[src/rtl/serial_sub_ctrl.sv]
`default_nettype none
// ============================================================================
// Module   : serial_sub_ctrl
// Brief    : Bit-serial A - B controller driving a one-bit difference/borrow
//            cell LSB first over W cycles, with start/busy/done handshake.
//            Optional macro SERIAL_SUB_SAT_EN: unsigned saturating result.
// Revision : 1.0 - initial release
// ============================================================================
module serial_sub_ctrl #(
    parameter int W = 8
) (
    input  logic         clk,
    input  logic         rst,
    input  logic         start,
    input  logic [W-1:0] a_in,
    input  logic [W-1:0] b_in,
    output logic         busy,
    output logic         done,
    output logic [W-1:0] diff,
    output logic         bout
);

    localparam int            CW     = $clog2(W) + 1;
    localparam logic [CW-1:0] C_LAST = CW'(W - 1);

    localparam logic [1:0] S_IDLE = 2'd0;
    localparam logic [1:0] S_RUN  = 2'd1;
    localparam logic [1:0] S_DONE = 2'd2;

    logic [1:0]    r_state;
    logic [W-1:0]  r_a;
    logic [W-1:0]  r_b;
    logic [CW-1:0] r_cnt;
    logic          r_br;

    logic         w_d1;
    logic         w_b1;
    logic         w_d;
    logic         w_b2;
    logic         w_br_next;
    logic [W-1:0] w_res_next;

    // Two cascaded half-subtractors: operand bits, then the held borrow.
    assign w_d1      = r_a[0] ^ r_b[0];
    assign w_b1      = ~r_a[0] & r_b[0];
    assign w_d       = w_d1 ^ r_br;
    assign w_b2      = ~w_d1 & r_br;
    assign w_br_next = w_b1 | w_b2;

    // The minuend register doubles as the result register: each difference
    // bit enters at the MSB as the consumed minuend bit leaves at the LSB.
    generate
        if (W == 1) begin : g_w1
            assign w_res_next = w_d;
        end else begin : g_wn
            assign w_res_next = {w_d, r_a[W-1:1]};
        end
    endgenerate

    always_ff @(posedge clk) begin
        if (rst) begin
            r_state <= S_IDLE;
            r_a     <= '0;
            r_b     <= '0;
            r_cnt   <= '0;
            r_br    <= 1'b0;
            busy    <= 1'b0;
            done    <= 1'b0;
            diff    <= '0;
            bout    <= 1'b0;
        end else begin
            case (r_state)
                S_IDLE: begin
                    if (start) begin
                        r_a     <= a_in;
                        r_b     <= b_in;
                        r_br    <= 1'b0;
                        r_cnt   <= '0;
                        busy    <= 1'b1;
                        r_state <= S_RUN;
                    end
                end
                S_RUN: begin
                    r_a   <= w_res_next;
                    r_b   <= r_b >> 1;
                    r_br  <= w_br_next;
                    r_cnt <= r_cnt + CW'(1);
                    if (r_cnt == C_LAST) begin
                        r_state <= S_DONE;
                        busy    <= 1'b0;
                        done    <= 1'b1;
                        bout    <= w_br_next;
`ifdef SERIAL_SUB_SAT_EN
                        diff    <= w_br_next ? '0 : w_res_next;
`else
                        diff    <= w_res_next;
`endif
                    end
                end
                S_DONE: begin
                    done    <= 1'b0;
                    r_state <= S_IDLE;
                end
                default: begin
                    busy    <= 1'b0;
                    done    <= 1'b0;
                    r_state <= S_IDLE;
                end
            endcase
        end
    end

endmodule
`default_nettype wire

[config.mk]
export PLATFORM = asap7
export DESIGN_NAME = serial_sub_ctrl
export DESIGN_NICKNAME = d
export VERILOG_FILES = /design/src/rtl/serial_sub_ctrl.sv
export SDC_FILE = /design/constraint.sdc
export NUM_CORES = 1
export LEC_CHECK = 0
export ABC_AREA = 1
export BUFFER_PORTS_ARGS = -buffer_cell BUFx3_ASAP7_75t_R
export CAP_MARGIN = 20
export CORE_AREA = 1.2 1.2 8.7 8.9
export CORNER = WC
export CTS_BUF_LIST = BUFx4_ASAP7_75t_R BUFx8_ASAP7_75t_R
export DETAILED_ROUTE_END_ITERATION = 12
export DIE_AREA = 0 0 9.9 10.1
export PLACE_DENSITY = 0.72
export SLEW_MARGIN = 10
export SYNTH_ARGS = -nofsm -noshare
export SYNTH_HDL_FRONTEND = slang
export SYNTH_SLANG_ARGS = --single-unit
[constraint.sdc]
# times in ps, capacitances in fF
create_clock -name clk -period 330 [get_ports clk]
set_input_delay 16.5 -clock clk [delete_from_list [all_inputs] [get_ports clk]]
set_output_delay 16.5 -clock clk [all_outputs]
set_load 1 [all_outputs]
==> results.sh <==
export IMPL_timing_final_ws_setup_ps=31.33
export IMPL_htreeDepth=2
export IMPL_synth_seq_cells=34
export IMPL_synth_fa_ha_area_share_pct=0.7443
export IMPL_p_leak_uw=0.4009
export IMPL_fin_crit_sh_pct=90.50
export IMPL_tns_ps=0
export IMPL_synth_distinct_cells=21
export IMPL_slew_headroom_pct=63.11
export IMPL_setup_viol=0
export IMPL_ys_seq_area_share_pct=36.15
export IMPL_r2r_cells=5
export IMPL_start_util_pct=50.48
export IMPL_grt_setup_unrepaired="no"
export IMPL_cts_buffer_depth=2
export IMPL_m2_length_um=185
export IMPL_cp_cell_sequence="INVx1 -> FAx1 -> AND3x1 -> AOI21x1 -> AOI21x1"
export IMPL_cts_tree="done"
export IMPL_p_total_uw=214.9
export IMPL_root_buffer="BUFx4"
export IMPL_ff2ff_setup_slack_ps=31
export IMPL_route_detailed_drc=0
export IMPL_grt_pass1_vias=1734
export IMPL_synth_compound_area_share_pct=33.76
export IMPL_critPathMaxStageDelay_ps=89
export IMPL_die_area_um2=99.99
export IMPL_m3_length_um=190
export IMPL_drtIter0Drc=41
export IMPL_reg2reg_from="r_br$_SDFFE_PP0P_"
export IMPL_grt_pass1_wl_um=735
export IMPL_min_from="start"
export IMPL_slew_viol_final=0
export IMPL_clock_sinks=34
export IMPL_clk_latency_ps=79
export IMPL_syn2layout_area_growth_pct=24.56
export IMPL_cts_inserted_buffers=5
export IMPL_tightestPinTransition_ps=118.0
export IMPL_wl_per_cell_um=1.265
export IMPL_yosys_area_top_type_share_pct=36.15
export IMPL_drt_vias_per_instance=5.429
export IMPL_synth_async_reset_ratio_pct=0
export IMPL_synth_xor_area_share_pct=0
export IMPL_antenna_left=0
export IMPL_final_setup_skew_ps=6.251
export IMPL_syn_inst=210
export IMPL_fp_dieW_um=9.900
export IMPL_gp_congestion=0.5173
export IMPL_fin_area_um2=34.16
export IMPL_yosys_area_share_simple_pct=16.64
export IMPL_syn_area_um2=27.43
export IMPL_firstDrtPassIters=2
export IMPL_synth_fp_nets=230
export IMPL_r2r_end="r_a[7]$_SDFFE_PP0P_"
export IMPL_cts_setup_buffers=0
export IMPL_peakVddDrop_uv=1672
export IMPL_end_kind="register"
export IMPL_power_density_nw_per_um2=6290
export IMPL_die_y_um=10.10
export IMPL_yosysMostFrequentCell="AOI21x1"
export IMPL_drive_gt1_share_pct=35.82
export IMPL_fill_cells=297
export IMPL_cts_resized=0
export IMPL_hold_depth=5
export IMPL_grt_use_total_pct=5.686
export IMPL_grt_max_degree=25
export IMPL_hpwl_um=323.7
export IMPL_num_vias=1824
export IMPL_drv_cap=0
export IMPL_cp_start_kind="register"
export IMPL_path_class="reg2reg"
export IMPL_critical_path_top_delay_family="flip-flops"
export IMPL_synth_comb_area_leader="compound AO/OA/AOI/OAI gates"
export IMPL_cp_required_ps=386
export IMPL_cp_slowest_cell="DFFHQNx1"
export IMPL_core_area_um2=54.33
export IMPL_max_freq_mhz=3348
export IMPL_hold_path_class="in2reg"
export IMPL_dp_slack_ps=32.89
export IMPL_placed_area_um2=30.90
export IMPL_grt_overflow=0
export IMPL_clk_pin_slew_ps=33
export IMPL_fin_nets=301
export IMPL_std_cell_rows=27
export IMPL_synth_area_per_cell_um2=0.1306
export IMPL_port_buffers=29
export IMPL_holdPathEnd="r_state[0]$_SDFFE_PP0P_"
export IMPL_routed_wl_um=425
export IMPL_synthTopCellsByArea="DFFHQNx1 36%, AOI21x1 20%, OAI21x1 11%, NOR2x1 5.7%, INVx1 5.6%"
export IMPL_path_common_cell="AOI21x1"
export IMPL_wl_m4_um=26
export IMPL_yosysWarnings=1
export IMPL_crit_arrival_ps=354
export IMPL_fin_crit_ps=298.7
export IMPL_num_io_pins=30
export IMPL_cp_num_buf_inv=1
export IMPL_regArea_um2=9.914
export IMPL_multiInputGateArea_um2=14.03
export IMPL_ys_top_cells_by_count="46 x AOI21x1, 35 x INVx1, 34 x DFFHQNx1"
export IMPL_synth_ff_type="DFFHQNx1"
export IMPL_status="completed"
export IMPL_yosysTopAreaCell="DFFHQNx1"
export IMPL_finalHoldViolations=0
export IMPL_num_antenna_cells=0
export IMPL_crit_fanout=2
-- tightest hold or removal path: cells and delay by family --
kind / cells / cell delay [ps]
and+or+nand+nor: 1 / 25
buffers and inverters: 3 / 54
AOI/OAI and AO/OA: 1 / 15
-- worst max-delay path by stage --
| stage | end | from | cells past startpoint | slack, ps |
|---|---|---|---|---|
| 6_report | r_a[7]$_SDFFE_PP0P_ | r_br$_SDFFE_PP0P_ | 5 | 31 |
| 5_1_grt | r_b[5]$_SDFFE_PP0P_ | r_state[0]$_SDFFE_PP0P_ | 6 | 16 |
| 4_1_cts | r_b[5]$_SDFFE_PP0P_ | r_state[0]$_SDFFE_PP0P_ | 6 | 29 |
| 3_5_place_dp | r_b[5]$_SDFFE_PP0P_ | r_state[0]$_SDFFE_PP0P_ | 6 | 33 |
| 3_3_place_gp | r_a[0]$_SDFFE_PP0P_ | r_state[0]$_SDFFE_PP0P_ | 6 | 36 |
| 2_1_floorplan | r_b[0]$_SDFFE_PP0P_ | r_state[0]$_SDFFE_PP0P_ | 6 | 33 |
-- stage by stage --
| stage | utilization, % | hold slack (ps) | cells |
|---|---|---|---|
| after global routing | 62.88 | 13.15 | 336 |
| after floorplan | - | 28.27 | 210 |
| final | 62.88 | 9.149 | 336 |
| after global placement | 56.87 | 52.68 | 294 |
| after CTS | 62.88 | 9.437 | 336 |
| after detailed placement | 56.87 | 53.01 | 294 |
-- what timing repair did --
action,4_1_cts,5_1_grt
hold endpoints to repair,20,0
hold buffers,34,0
setup endpoints to repair,0,0
-- cell type report --
type                    instances  area share (%)
repair buffers                 76           18.05
inverters                      37           4.951
well taps                      54           4.609
clock buffers                   7           2.091
multi-input cells             127           41.06
clock inverters                 1          0.2134
flip-flops and latches         34           29.02
-- layer usage --
metal  part of all wire [%]  track usage [%]  up-vias
M1                        -                -      803
M2                       44            12.73      959
M3                       45            10.33       45
M4                      6.1            2.379       17
M5                      5.4            2.520        0
M6                        0                0        0
M7                        0                0        -
-- where the power goes --
| part | internal, µW | switching, µW |
|---|---|---|
| registers | 102 | 4.12 |
| clock network | 30.7 | 31.6 |
| logic | 20.0 | 25.7 |
-- cells in the final DEF (no fill, tap or decap) --
| cell type | count |
|---|---|
| BUFx6f | 1 |
| INVx3 | 2 |
| BUFx3 | 29 |
| INVx1 | 35 |
| BUFx2 | 43 |
| DFFHQNx1 | 34 |
| OA21x2 | 5 |
| NAND2x1 | 17 |
| AO22x2 | 1 |
| OR2x2 | 1 |
| AO21x1 | 1 |
| AND3x1 | 1 |
| NOR2x2 | 6 |
| AOI21x1 | 46 |
| NOR2x1 | 18 |
| BUFx5 | 3 |
| NAND2x2 | 2 |
| OAI21x1 | 27 |
| NAND3x1 | 1 |
| INVx4 | 1 |
| FAx1 | 1 |
| BUFx4 | 7 |
-- registers in the layout (all words and copies together), names as in the netlist --
signal and count:
r_a 8, r_br 1, r_b 8, r_state 2
bout 1, diff 8, done 1, r_cnt 4
busy 1
-- cells by family (layout without fill, tap and decap cells) --
| logic type | after synthesis | in the layout |
|---|---|---|
| adders and majority gates | 1 | 1 |
| and+or+nand+nor | 46 | 46 |
| buffers and inverters | 49 | 121 |
| AOI/OAI and AO/OA | 80 | 80 |
| DFF | 34 | 34 |
Note: power is estimated with default switching activity, not from simulation.
